<file path="config.mk">
export PLATFORM = asap7
export DESIGN_NAME = maxpool_13_2_8_1
export DESIGN_NICKNAME = d
export VERILOG_FILES = /design/src/rtl/maxpool_13_2_8_1_pkg.sv /design/src/rtl/maxpool_13_2_8_1_out_reg.sv /design/src/rtl/maxpool_13_2_8_1.sv
export SDC_FILE = /design/constraint.sdc
export NUM_CORES = 1
export LEC_CHECK = 0
export BUFFER_PORTS_ARGS = -buffer_cell BUFx2_ASAP7_75t_R
export CAP_MARGIN = 20
export CORE_MARGIN = 1
export CORE_UTILIZATION = 58
export CORNER = TC
export CTS_CLUSTER_DIAMETER = 5
export DETAILED_ROUTE_END_ITERATION = 16
export HOLD_SLACK_MARGIN = 10.0
export PLACE_DENSITY = 0.81
export SLEW_MARGIN = 10
export SYNTH_ARGS = -nofsm -noshare
export SYNTH_HDL_FRONTEND = slang
export SYNTH_SLANG_ARGS = --single-unit
</file>
<file path="constraint.sdc">
# times in ps, capacitances in fF
create_clock -name clk -period 330 [get_ports clk]
set_input_delay 49.5 -clock clk [delete_from_list [all_inputs] [get_ports clk]]
set_output_delay 49.5 -clock clk [all_outputs]
set_load 5 [all_outputs]
</file>
<file path="src/rtl/maxpool_13_2_8_1_pkg.sv">
// Shared state type, default geometry and signed-max helper for the pooling stage.
package pool_pkg;

    localparam int POOL_N = 13;
    localparam int POOL_P = 2;
    localparam int POOL_W = 8;

    typedef enum logic {
        S_FIRST = 1'b0,
        S_ACC   = 1'b1
    } pool_state_t;

    // Strict compare: on a tie the earlier sample (b) is kept.
    function automatic logic signed [POOL_W-1:0] smax(
        input logic signed [POOL_W-1:0] a,
        input logic signed [POOL_W-1:0] b
    );
        return (a > b) ? a : b;
    endfunction

endpackage

</file>
<file path="src/rtl/maxpool_13_2_8_1_out_reg.sv">
// One-entry valid/ready output register; reusable by any streaming stage that
// produces at most one result per accepted input.
module pool_out_reg import pool_pkg::*; #(
    parameter int W = POOL_W
) (
    input  logic                clk,
    input  logic                reset,
    input  logic                load,
    input  logic signed [W-1:0] load_data,
    input  logic                load_last,
    output logic signed [W-1:0] y_data,
    output logic                y_valid,
    output logic                y_last,
    input  logic                y_ready,
    output logic                up_ready
);

    // Upstream may proceed when the slot is empty or is being drained this cycle.
    assign up_ready = ~y_valid | y_ready;

    always_ff @(posedge clk or posedge reset) begin
        if (reset) begin
            y_data  <= '0;
            y_last  <= 1'b0;
            y_valid <= 1'b0;
        end else if (load) begin
            y_data  <= load_data;
            y_last  <= load_last;
            y_valid <= 1'b1;
        end else if (y_valid && y_ready) begin
            y_valid <= 1'b0;
        end
    end

endmodule

</file>
<file path="src/rtl/maxpool_13_2_8_1.sv">
// Streaming 1-D max-pool over non-overlapping windows of P samples per N-sample frame.
// Define POOL_PARTIAL_EN to emit the trailing partial window as the frame's last result.
module maxpool_13_2_8_1 import pool_pkg::*; #(
    parameter int N = POOL_N,
    parameter int P = POOL_P,
    parameter int W = POOL_W
) (
    input  logic                clk,
    input  logic                reset,
    input  logic signed [W-1:0] x_data,
    input  logic                x_valid,
    output logic                x_ready,
    output logic signed [W-1:0] y_data,
    output logic                y_valid,
    input  logic                y_ready,
    output logic                y_last
);

    localparam int WC_W = (P > 1) ? $clog2(P) : 1;
    localparam int SC_W = (N > 1) ? $clog2(N) : 1;
    localparam logic [WC_W-1:0] WIN_LAST = WC_W'(P - 1);
    localparam logic [SC_W-1:0] SMP_LAST = SC_W'(N - 1);

    pool_state_t         state, state_nxt;
    logic [WC_W-1:0]     win_cnt;
    logic [SC_W-1:0]     smp_cnt;
    logic signed [W-1:0] max_r;
    logic signed [W-1:0] cand;
    logic                xfer, win_end, frm_end, close, close_last;

    assign xfer    = x_valid & x_ready;
    assign win_end = (win_cnt == WIN_LAST);
    assign frm_end = (smp_cnt == SMP_LAST);
    // A window opener loads unconditionally so negative first samples are kept.
    assign cand    = (state == S_FIRST) ? x_data : smax(x_data, max_r);

`ifdef POOL_PARTIAL_EN
    assign close      = xfer & (win_end | frm_end);
    assign close_last = frm_end;
`else
    localparam logic [SC_W-1:0] FULL_LAST = SC_W'((N / P) * P - 1);
    // Trailing samples are swallowed, so the last full window carries the frame marker.
    assign close      = xfer & win_end;
    assign close_last = (smp_cnt == FULL_LAST);
`endif

    always_ff @(posedge clk or posedge reset) begin
        if (reset) begin
            state <= S_FIRST;
        end else begin
            state <= state_nxt;
        end
    end

    always_comb begin
        state_nxt = state;
        if (xfer) begin
            state_nxt = (win_end || frm_end) ? S_FIRST : S_ACC;
        end
    end

    always_ff @(posedge clk or posedge reset) begin
        if (reset) begin
            win_cnt <= '0;
            smp_cnt <= '0;
            max_r   <= '0;
        end else if (xfer) begin
            max_r <= cand;
            if (frm_end) begin
                smp_cnt <= '0;
                win_cnt <= '0;
            end else begin
                smp_cnt <= smp_cnt + SC_W'(1);
                win_cnt <= win_end ? '0 : win_cnt + WC_W'(1);
            end
        end
    end

    pool_out_reg #(.W(W)) u_out (
        .clk       (clk),
        .reset     (reset),
        .load      (close),
        .load_data (cand),
        .load_last (close_last),
        .y_data    (y_data),
        .y_valid   (y_valid),
        .y_last    (y_last),
        .y_ready   (y_ready),
        .up_ready  (x_ready)
    );

endmodule

</file>
### Yosys cells after proc, flatten, opt, wreduce, memory -nomap -nowiden

Cells that the tools add are included.

| operators by class | value |
|---|---|
| add/subtract/negate cells | 2 |
| eq/ne operators | 2 |
| bitwise logic cells | 4 |
| magnitude comparators | 1 |
| muxes and demuxes | 8 |
| reduce and logical (&&, ||, !) cells | 3 |

Operators by type and width:

| cell | number |
|---|---|
| 2-to-1 mux 8 bit | 2 |
| equality test 4 bit, second input constant | 2 |
| greater-than comparator 8 bit | 1 |
| 2-to-1 mux 1 bit | 5 |
| adder 4 x 1 -> 4 bit, second input constant | 1 |
| 2-to-1 mux 4 bit | 1 |
| bitwise AND 1 bit | 2 |
| nonzero test 2 bit | 1 |
| adder 1 bit, second input constant | 1 |
| logical AND 1 bit | 1 |
| logical OR 1 bit | 1 |
| inverter 1 bit | 1 |
| OR 1 bit | 1 |

| storage, ports and cells | value |
|---|---|
| output and inout port bits | 11 |
| register bits | 24 |
| bits of input ports | 12 |

### Longest topological paths before layout

Gate-level depths: netlist of run 1.

| logic depth | value |
|---|---|
| depth in word-level cells | 5 |
| gate-level depth with buffers | 7 |
| depth with buffers taken out | 5 |

### Cells and area by module

A second synthesis of run 1 with hierarchy kept.

| second synthesis, totals | value |
|---|---|
| cells, all modules | 157 |
| area, all modules | 21.112 sq um |

By module, submodules not included:

| module | cells an instance | sequential area each (sq um) | area each (sq um) | instances |
|---|---|---|---|---|
| maxpool_13_2_8_1 | 112 | 4.928 | 14.405 | 1 |
| pool_out_reg | 45 | 3.791 | 6.707 | 1 |

### Worst setup path before layout of run 1

Ideal clock, no wire load.

| timing path | value |
|---|---|
| path type | register to register |
| start point | reg max_r[5] |
| end point | reg u_out.y_data[5] |
| data arrival time | 299.8 ps |
| cell stages (with the launch flop) | 7 |
| required time | 321.5 ps |
| clock period less this slack | 308.3 ps |
| slack | 21.7 ps |
| cells stage by stage | DFFASRHQNx1 > XOR2x2 > AND5x2 > AOI211x1 > BUFx6f > OR5x1 > OA211x2 |

| on the way | value |
|---|---|
| cells in the longest elaborated chain, start to end | 3 |

Ends and longest elaborated chain:

| item | RTL line | RTL |
|---|---|---|
| from (decl) | maxpool_13_2_8_1.sv:27 | `logic signed [W-1:0] max_r;` |
| from (signal assigned) | maxpool_13_2_8_1.sv:68 | `max_r <= cand;` |
| greater-than comparator 8 bit | maxpool_13_2_8_1_pkg.sv:18 | `return (a > b) ? a : b;` |
| 2-to-1 mux 8 bit (*) | maxpool_13_2_8_1_pkg.sv:18 |  |
| 2-to-1 mux 8 bit (*) | maxpool_13_2_8_1.sv:35 | `assign cand = (state == S_FIRST) ? x_data : smax(x_data, max_r);` |
| to (signal assigned) | maxpool_13_2_8_1_out_reg.sv:27 | `y_data <= load_data;` |
| to (decl) | maxpool_13_2_8_1_out_reg.sv:11 | `output logic signed [W-1:0] y_data,` |

Mark *: on every way between the ends. The rest lies on a longest branch, timed or not.
A chain may end at the register's enable or synchronous reset.

### Worst setup path in the final report of run 1

| timing path | value |
|---|---|
| start point | reg max_r[6] |
| end point | reg u_out.y_data[3] |

| on the way | value |
|---|---|
| cells in the longest elaborated chain, start to end | 3 |

Ends and longest elaborated chain:

| item | RTL line |
|---|---|
| greater-than comparator 8 bit | maxpool_13_2_8_1_pkg.sv:18 |
| 2-to-1 mux 8 bit | maxpool_13_2_8_1_pkg.sv:18 |
| 2-to-1 mux 8 bit | maxpool_13_2_8_1.sv:35 |

Every way passes these cells.

==> results by group, run 1 <==
Place
  – DP HPWL: about 340 um
  – IO buf count: 22
  – RD Place Congestion: 0.498
  – Dpl ws: -5.10 ps
  – Number of cells after detailed placement: roughly 260

Cells and area
  – Area grow syn2layout: 16.2%
  – Non-filler cells, final: 261
  – Most frequent cells in the layout: 26 x BUFx2, 25 x INVx1, 23 x DFFASRHQNx1, 23 x TIEHIx1, 19 x OA211x2
  – Nets: roughly 230
  – Commonest non-fill, non-tap cell in the layout: BUFx2
  – Sequential Area: slightly below 9 um^2
  – Share of cells above drive strength 1: 36.7%
  – Multi-input logic area: 12.3 um^2
  – Diodes inserted: 0
  – Filler cells: between 200 and 250

Pwr
  – Cell area power density: 20400 mW/mm^2
  – VDD IR max: between 6 and 7 mV
  – LEAKAGE: roughly 0.017 uW
  – Pint: between 300 and 400 uW
  – Switching share of total power: a little over two fifths
  – Psw: approximately 240 uW
  – Clock power frac: 6.7%
  – Sequential Power Share: around a third
  – Combinational fraction of design power: roughly three fifths

Detailed routing
  – Drt drc: 0
  – WL per Instance: between 1.5 and 2 um
  – M4 wire length: 45 um
  – Drt first pass iters: 3
  – Initial DRC Count: between 80 and 90
  – Vias per inst: 6.77
  – Routed wire length: approximately 450 um
  – M2 wire length: 169 um
  – Via count: about 1800
  – ANT nets after route: 0
  – M3 WL: around 220 um

Setup path
  – Reg2Reg Depth: 6
  – CP Data Arrival Time: 367 ps
  – Number of buffers and inverters on the critical path: 1
  – CP Cell Sequence: XOR2x2 > AND5x2 > AOI211x1 > BUFx3 > OR5x1 > OA211x2
  – Crit path capture type: flip-flop
  – WP depth: 6
  – Delay-heaviest family, CP: flip-flops
  – Crit Path Class: reg2reg
  – Req. time, crit path: approximately 380 ps
  – Slowest cell on crit path: DFFASRHQNx1
  – CP max stage delay: ~84 ps
  – CP Launch Type: flip-flop
  – Crit-path max FO: 8

Timing
  – Clock Skew: ~4.4 ps
  – Final slew viol count: 0
  – RSZ-0062 raised after global routing: no
  – Slew @ Worst Pin: between 150 and 200 ps
  – Worst hold slack: ~26 ps
  – Final hold vios: 0
  – Slew HR: 39.1%
  – Max Freq: between 3000 and 4000 MHz
  – Final setup TNS: 0 ps
  – Final setup violation count: 0
  – Min cycle time layout: between 300 and 400 ps
  – Final period utilization: a little over nine tenths
  – Setup ws final: ~8.7 ps

Synthesis
  – Mapped Cells: between 150 and 200
  – Yosys cell types: 27
  – Yosys warns: 1
  – Register area share after synthesis: a little under two fifths
  – Flip-flop and latch count after synthesis: 23
  – Avg Cell Area, Syn: between 0.1 and 0.15 um^2
  – Mapped Area: approximately 23 um^2

CTS
  – Hold-fix buffers, CTS: 0
  – Sink Count: 23
  – Clk buf depth: 2
  – CTS tree: done
  – Reg clk slew, reported paths: slightly below 40 ps
  – Worst-Skew Late Latency: slightly below 50 ps
  – CTS root buf: BUFx2
  – Cts bufs inserted: 3
  – Post CTS Setup Buffer Count: 0
  – Max H-tree Level: 1

Run status
  – Status: complete, no violations

Hold path
  – Hold crit path type: in2reg
  – Worst Hold Depth: 3

Global route
  – Total global-route track usage: a little over 8%
  – Vias in the first global route: ~1600
  – First-pass GRT wire length: about 730 um
  – Grt ovf: 0
  – Largest net degree at the start of global routing: 30

Die
  – Die area: 68.9 um^2
  – Core Box Area: about 39 um^2
  – # IOs: 23
  – Die width: approximately 8.3 um
  – Starting Density: between 50% and 60%
  – Die Y: around 8.3 um
  – Row cnt: 23

Flow run
  – Max-Cap Viols: 0
logic make-up (layout without fill, tap and decap cells):
logic type	after synthesis	in the layout	share of synthesized area, %
AO/OA/AOI/OAI	51	51	24.6
XOR/XNOR	6	6	4.24
buffers and inverters	37	55	8.86
flip-flops	23	23	37.8
other	1	23	0.190
AND/OR/NAND/NOR	57	57	24.2
cells in the mapped netlist, drive strengths merged:
library cell  instances  area, um^2
NAND2                13        1.14
OA22                  2       0.292
AOI211                1       0.175
OA211                19        2.22
OA21                 10        1.02
OR2                   9       0.787
AND5                  1       0.292
OR4                  11        1.12
DFFASRHQN            23        8.72
XNOR2                 1       0.160
AND3                  2       0.175
AND4                  2       0.204
AND2                  1      0.0875
OR5                   7       0.816
OAI21                 2       0.233
TIEHI                 1      0.0437
OR3                   9       0.787
NOR2                  2       0.175
AO22                  3       0.394
AOI22                 1       0.146
XOR2                  5       0.816
AO221                 1       0.146
AO21                 12        1.05
INV                  25        1.09
BUF                  12       0.948
final timing paths:
path	start	endpoint	slack, ps
min reg2reg	smp_cnt[3]	smp_cnt[3]	59
min	y_ready	u_out.y_valid	26
max reg2reg	max_r[6]	u_out.y_data[3]	9
max	max_r[6]	u_out.y_data[3]	9
max in group asynchronous	reset	max_r[4]	252
min in group asynchronous	reset	smp_cnt[3]	44
metrics by stage:
| stage | total power [uW] | util [%] | instance area [um^2] |
|---|---|---|---|
| 5_1_grt | 565 | 68.8 | 26.8 |
| 3_3_place_gp | 499 | 67.9 | 26.4 |
| 2_1_floorplan | 463 | - | 24.0 |
| 3_5_place_dp | 508 | 67.9 | 26.4 |
| 4_1_cts | 544 | 68.8 | 26.8 |
| 6_report | 547 | 68.8 | 26.8 |
registers in the layout, indices dropped and copies added, names as in the netlist:
name           cells
max_r              8
smp_cnt            4
state              1
u_out.y_data       8
u_out.y_last       1
u_out.y_valid      1
power by group through the flow:
| stage | combinational, uW | sequential (uW) | clock, uW |
|---|---|---|---|
| floorplan | 286 | 177 | 0 |
| global placement | 311 | 188 | 0 |
| detailed placement | 318 | 190 | 0 |
| CTS | 321 | 187 | 36.6 |
| global route | 336 | 190 | 39.6 |
| finish | 323 | 187 | 36.7 |
routing by layer:
| layer | GRT usage, % | vias up | share of wire, % |
|---|---|---|---|
| M7 | 0 | - | 0 |
| M6 | 0 | 0 | 0 |
| M5 | 1.79 | 0 | 2.7 |
| M4 | 2.50 | 14 | 10 |
| M3 | 16.0 | 94 | 50 |
| M2 | 20.1 | 977 | 38 |
| M1 | - | 681 | - |
area by class of cell:
class	count	share of cell area, %
multi-input cells	114	46.0
flip-flops and latches	23	32.6
repair buffers	26	7.52
well taps	46	5.01
inverters	25	4.08
tie cells	23	3.76
clock buffers	4	1.09
worst register-to-register path, stage delays in order, from the launching register on:
cell and delay [ps]:
DFFASRHQNx1 84, XOR2x2 45, AND5x2 34, AOI211x1 35
BUFx3 37, OR5x1 47, OA211x2 37
what timing repair did:
action                                  in CTS  in global routing
endpoints found under the setup margin      15                 13
pin swaps                                    0                  0
hold endpoints to repair                     0                  0
gates resized for setup                      1                  1
No activity file was read; power rests on OpenSTA's default activity.
==> inputs of run 2 (changes only) <==
CORE_UTILIZATION = 57   (was 58)
SYNTH_HIERARCHICAL = 1   (was not set)
SYNTH_MINIMUM_KEEP_SIZE = 0   (was not set)
==> run 2 against run 1 <==
  * Hold slack got worse by 15 ps
  * Largest cell class unchanged
  * Via count decreased by 19%
  * First-iteration DRC count decreased by 83%
  * Die area decreased by 5.2%
  * Global-route usage decreased by 1.6 points
  * Clock skew increased by 0.11 ps
==> results by group, run 2 <==
Place
  – Post-placement cell area: 24.6 um^2 (-7.0%)
  – IO buf count: 22 (unchanged)
  – Dpl ws: 10.4 ps (+15.5 ps)
  – DP HPWL: 272 um (-19%)
  – RD Place Congestion: 0.534 (+7.2%)

Timing
  – Final hold vios: 0 (unchanged)
  – Final setup violation count: 0 (unchanged)
  – Final slew viol count: 0 (unchanged)
  – Clock Skew: 4.54 ps (+0.108 ps)
  – Setup ws final: 6.86 ps (-1.84 ps)
  – Slew @ Worst Pin: 112 ps (-82.5 ps)
  – Final period utilization: 97.9% (+0.56 points)
  – Worst hold slack: 10.9 ps (-14.9 ps)
  – Slew HR: 64.9% (+26 points)
  – Final setup TNS: 0 ps (unchanged)
  – Max Freq: 3090 MHz (-0.57%)
  – Min cycle time layout: 323 ps (+1.84 ps)
  – RSZ-0062 raised after global routing: no

Synthesis
  – Yosys cell types: 30 (+11%)
  – Synth Flop Type: DFFASRHQNx1
  – Leading area contributor after synthesis: DFFASRHQNx1
  – Mapped Cells: 157 (-10%)
  – Flip-flop and latch count after synthesis: 23 (unchanged)
  – Avg Cell Area, Syn: 0.134 um^2 (+2.2%)
  – Async set-reset flop share out of synthesis: 100% (unchanged)
  – Mapped Area: 21.1 um^2 (-8.4%)
  – Largest cells by area after synthesis: DFFASRHQNx1 41%, AO21x1 7.5%, OA21x2 6.8%
  – Synth cell count leaders: 25 x INVx1, 23 x DFFASRHQNx1, 18 x AO21x1, 14 x OA21x2
  – Register area share after synthesis: 41.3% (+3.5 points)
  – Synth top area share: 41.3% (+3.5 points)
  – Yosys warns: 33 (+32)
  – Count leader, synth: INVx1

Global route
  – Total global-route track usage: 6.62% (-1.6 points)
  – Vias in the first global route: 1345 (-15%)
  – First-pass GRT wire length: 571 um (-22%)
  – Largest net degree at the start of global routing: 21 (-30%)
  – Grt ovf: 0 (unchanged)

Die
  – Die width: 8.09 um (-2.6%)
  – Core Box Area: 35.9 um^2 (-7.6%)
  – # IOs: 23 (unchanged)
  – Die area: 65.4 um^2 (-5.2%)
  – Starting Density: 58.8% (-0.45 points)
  – Row cnt: 22 (-4.3%)
  – Die Y: 8.09 um (-2.6%)

CTS
  – CTS root buf: BUFx2
  – Clk buf depth: 2 (unchanged)
  – Worst-Skew Late Latency: 48 ps (about the same)
  – Max H-tree Level: 1 (unchanged)
  – Sink Count: 23 (unchanged)
  – CTS tree: done
  – Hold-fix buffers, CTS: 0 (unchanged)
  – Reg clk slew, reported paths: 38 ps (about the same)
  – Post-cts resize count: 0 (-1)
  – Post CTS Setup Buffer Count: 0 (unchanged)
  – Cts bufs inserted: 3 (unchanged)

Cells and area
  – Top Registers: max_r: 8 flops, u_out/y_data: 8 flops, smp_cnt: 4 flops
  – Commonest non-fill, non-tap cell in the layout: BUFx2
  – Diodes inserted: 0 (unchanged)
  – Most frequent cells in the layout: 27 x BUFx2, 25 x INVx1, 23 x DFFASRHQNx1, 23 x TIEHIx1, 18 x AO21x1
  – Area grow syn2layout: 18.4%
  – Design area: 25.0 um^2 (-6.6%)
  – Nets: 219 (-3.9%)
  – Share of cells above drive strength 1: 33.0% (-3.7 points)
  – Filler cells: 195 (-14%)

Flow run
  – Max-Cap Viols: 0 (unchanged)

Detailed routing
  – Routed wire length: 340 um (-24%)
  – WL per Instance: 1.36 um (-21%)
  – Drt first pass iters: 3 (unchanged)
  – Vias per inst: 5.69 (-16%)
  – Initial DRC Count: 15 (-83%)
  – Via count: 1423 (-19%)
  – M3 WL: 169 um (-24%)
  – ANT nets after route: 0 (unchanged)
  – M4 wire length: 37 um (-18%)
  – M2 wire length: 121 um (-28%)
  – Drt drc: 0 (unchanged)

Setup path
  – CP Launch Type: flip-flop
  – Crit Path Class: reg2reg
  – Most used cell, CP: OA21x2
  – CP Data Arrival Time: 356 ps (-11 ps)
  – Crit path capture type: flip-flop
  – Delay-heaviest family, CP: compound AO/OA/AOI/OAI gates
  – CP max stage delay: 77 ps (-7 ps)
  – Req. time, crit path: 362 ps (-13 ps)
  – CP Cell Sequence: XNOR2x2 > OR4x1 > OA21x2 > OA222x2 > BUFx6f > NOR2x1 > AO21x1 > OA21x2
  – Crit-path max FO: 10 (+2)
  – Number of buffers and inverters on the critical path: 1 (unchanged)
  – Slowest cell on crit path: DFFASRHQNx1

Hold path
  – Hold crit path type: in2async

Run status
  – Status: complete, no violations

Pwr
  – VDD IR max: 6.53 mV (+5.7%)
  – Cell area power density: 21300 mW/mm^2 (+4.4%)
  – LEAKAGE: 0.0158 uW (-5.6%)
  – Total Power: 533 uW (-2.5%)
[run 2: changes by cell type in the layout (fill, tap and decap cells not counted), moves of 4 or more]
cell     change
OA211x2     -18
OR2x2        -7
OR5x1        -6
OR3x1        -6
AO21x1       +6
XNOR2x2      +4
NOR2x1      +12
OR4x1        -9
OA21x2       +4
XOR2x2       -4
AND3x1       +7
[run 2: final timing paths]
kind / endpoint / from / depth (start not counted) / slack, ps
setup / recovery: u_out/y_data[2] / max_r[6] / 8 / 7
hold / removal: u_out/y_valid / reset / 2 / 11
setup reg to reg: u_out/y_data[2] / max_r[6] / 8 / 7
hold reg to reg: smp_cnt[3] / smp_cnt[3] / 1 / 56
max in group asynchronous: max_r[2] / reset / 2 / 281
min in group clk: u_out/y_valid / y_ready / 3 / 23
[run 2: logic make-up (layout without fill, tap and decap cells)]
kind of cell / Yosys count / count (layout) / share of synthesized area [%]
AOI/OAI and AO/OA: 43 / 43 / 20.9
adders and majority gates: 1 / 1 / 0.622
other: 2 / 23 / 0.414
xor gates and xnor gates: 7 / 7 / 5.46
DFF: 23 / 23 / 41.3
buffers and inverters: 32 / 60 / 10.2
and+or+nand+nor: 49 / 49 / 21.1
[run 2: where the power goes]
group	internal, uW	total [uW]	switching, uW
clock	12.4	36.2	23.8
sequential	142	181	39.1
combinational	153	316	163
total	308	533	225
[run 2: layout make-up]
| cell class | instances | area (um^2) | area share [%] |
|---|---|---|---|
| clock buffer | 4 | 0.292 | 1.17 |
| inverter | 26 | 1.20 | 4.78 |
| multi-input combinational | 100 | 10.2 | 40.6 |
| sequential | 23 | 8.72 | 34.9 |
| tap | 44 | 1.28 | 5.13 |
| tie | 23 | 1.01 | 4.02 |
| timing repair buffer | 30 | 2.35 | 9.39 |
[run 2: routing by layer]
metal / part of all wire [%] / track usage [%] / vias up
M1: - / - / 581
M2: 36 / 14.8 / 737
M3: 50 / 13.2 / 92
M4: 11 / 1.95 / 13
M5: 3.2 / 2.31 / 0
M6: 0 / 0 / 0
M7: 0 / 0 / -
[run 2: per-stage QoR]
step	cells	utilization, %
final	250	69.6
after global routing	250	69.6
after CTS	248	69.2
after detailed placement	244	68.3
after global placement	244	68.3
after floorplan	178	-
==> inputs of run 3 (changes only) <==
CORE_ASPECT_RATIO = 1.75   (was not set)
CORE_UTILIZATION = 30   (was 57)
PLACE_DENSITY = not set   (was 0.81)
SLEW_MARGIN = not set   (was 10)
==> run 3 against run 2 <==
  * Count of clock-buffer cells in the layout is the same
  * Cell count rose by 14%
  * Sequential power about the same
  * Via count fell by 2.5%
  * Global-route usage down 2.3 points
  * Setup slack improved by 6.8 ps
  * Combinational power fell by 2%
  * Wire length up 2.1%
==> results by group, run 3 (synthesis results as in run 2) <==
Cells and area
  – Fin util: 38.5% (-31 points)
  – Area grow syn2layout: 23.5%
  – Nets: 218 (-0.46%)
  – Filler cells: 367 (+88%)
  – Top Registers: max_r: 8 flops, u_out/y_data: 8 flops, smp_cnt: 4 flops
  – Commonest non-fill, non-tap cell in the layout: INVx1
  – Share of cells above drive strength 1: 32.7% (-0.33 points)
  – Most frequent cells in the layout: 25 x INVx1, 23 x BUFx2, 23 x DFFASRHQNx1, 23 x TIEHIx1, 18 x AO21x1
  – Design area: 26.1 um^2 (+4.3%)
  – Sequential Area: 8.72 um^2 (unchanged)
  – Diodes inserted: 0 (unchanged)
  – Multi-input logic area: 10.2 um^2 (unchanged)

Timing
  – Slew @ Worst Pin: 113 ps (+0.877 ps)
  – Worst hold slack: 9.85 ps (-1.09 ps)
  – Final setup violation count: 0 (unchanged)
  – Clock Skew: 3.12 ps (-1.42 ps)
  – Slew HR: 64.6% (-0.27 points)
  – Final period utilization: 95.8% (-2.1 points)
  – Min cycle time layout: 316 ps (-6.84 ps)
  – Final slew viol count: 0 (unchanged)
  – Final setup TNS: 0 ps (unchanged)
  – RSZ-0062 raised after global routing: no
  – Max Freq: 3160 MHz (+2.2%)
  – Final hold vios: 0 (unchanged)

CTS
  – Worst-Skew Late Latency: 53 ps (+5 ps)
  – Hold-fix buffers, CTS: 0 (unchanged)
  – Reg clk slew, reported paths: 24 ps (-14 ps)
  – Clk buf depth: 2 (unchanged)
  – Sink Count: 23 (unchanged)
  – Post CTS Setup Buffer Count: 0 (unchanged)
  – CTS tree: done
  – CTS root buf: BUFx4
  – Max H-tree Level: 1 (unchanged)
  – Post-cts resize count: 0 (unchanged)
  – Cts bufs inserted: 3 (unchanged)

Detailed routing
  – Initial DRC Count: 33 (+18)
  – WL per Instance: 1.22 um (-10%)
  – Via count: 1388 (-2.5%)
  – ANT nets after route: 0 (unchanged)
  – M2 wire length: 118 um (-2.5%)
  – Drt drc: 0 (unchanged)
  – M3 WL: 191 um (+13%)
  – Vias per inst: 4.87 (-14%)
  – Drt first pass iters: 3 (unchanged)
  – Routed wire length: 347 um (+2.1%)
  – M4 wire length: 18 um (-51%)

Die
  – Die area: 109 um^2 (+67%)
  – Starting Density: 31.2% (-28 points)
  – Row cnt: 40 (+82%)
  – # IOs: 23 (unchanged)
  – Core Box Area: 67.7 um^2 (+88%)
  – Die width: 8.34 um (+3.2%)
  – Die Y: 13.1 um (+62%)

Place
  – IO buf count: 22 (unchanged)
  – RD Place Congestion: 0.522 (-2.2%)
  – Post-placement cell area: 25.7 um^2 (+4.6%)
  – DP HPWL: 287 um (+5.6%)

Global route
  – First-pass GRT wire length: 581 um (+1.8%)
  – Largest net degree at the start of global routing: 20 (-4.8%)
  – Total global-route track usage: 4.33% (-2.3 points)
  – Grt ovf: 0 (unchanged)
  – Vias in the first global route: 1352 (+0.52%)

Setup path
  – CP max stage delay: 75 ps (-3 ps)
  – CP Launch Type: flip-flop
  – Number of buffers and inverters on the critical path: 1 (unchanged)
  – WP depth: 8 (unchanged)
  – Most used cell, CP: OA21x2
  – Reg2Reg Depth: 8 (unchanged)
  – Worst Setup EP: u_out/y_data[1]
  – Setup crit start: max_r[6]
  – Crit path capture type: flip-flop
  – RR Startpoint: max_r[6]
  – CP Data Arrival Time: 353 ps (-3 ps)
  – Crit Path Class: reg2reg
  – FF-to-FF End: u_out/y_data[1]
  – Delay-heaviest family, CP: compound AO/OA/AOI/OAI gates
  – CP Cell Sequence: XNOR2x2 > OR4x1 > OA21x2 > OA222x2 > BUFx6f > NOR2x1 > AO21x1 > OA21x2
  – Slowest cell on crit path: DFFASRHQNx1
  – Reg2reg setup slack: 14 ps (+7 ps)
  – Crit-path max FO: 18 (+8)
  – Req. time, crit path: 366 ps (+4 ps)

Flow run
  – Max-Cap Viols: 0 (unchanged)

Pwr
  – Cell area power density: 20600 mW/mm^2 (-3.5%)
  – LEAKAGE: 0.0159 uW (+0.54%)
  – VDD IR max: 2.79 mV (-57%)

Run status
  – Status: complete, no violations

Hold path
  – Hold crit path type: in2async
==> run 3: through the flow <==
stage | setup slack (ps) | power (uW) | std cells
floorplan | 15.7 | 460 | 178
global placement | 21.1 | 496 | 281
detailed placement | 20.5 | 498 | 281
CTS | 15.2 | 542 | 285
global route | 5.96 | 561 | 285
finish | 13.7 | 537 | 285
==> run 3: how the worst min path moves through the flow <==
| stage | end | slack, ps | depth (start not counted) |
|---|---|---|---|
| global placement | smp_cnt[3] | 56 | 1 |
| global route | u_out/y_valid | 13 | 2 |
| CTS | u_out/y_valid | 11 | 2 |
| finish | u_out/y_valid | 10 | 2 |
| detailed placement | smp_cnt[3] | 57 | 1 |
| floorplan | u_out/y_data[0] | 49 | 1 |
==> run 3: power by group <==
part / switching [uW] / internal, uW
Sequential: 39.2 / 143
Clock: 23.8 / 19.5
Combinational: 159 / 152
Total: 222 / 314
==> run 3: layout make-up <==
cell class,count,share of cell area [%]
multi-input combinational,100,39.0
clock buffer,4,1.45
timing repair buffer,29,8.72
inverter,26,4.59
sequential,23,33.4
tie,23,3.86
tap,80,8.95
==> run 3: layer usage <==
| metal | vias to the layer above | global-route usage (%) | part of all wire (%) |
|---|---|---|---|
| M1 | 577 | - | - |
| M2 | 741 | 8.15 | 34 |
| M3 | 53 | 9.54 | 55 |
| M4 | 17 | 0.811 | 5.2 |
| M5 | 0 | 2.60 | 5.2 |
| M6 | 0 | 0 | 0 |
| M7 | - | 0 | 0 |
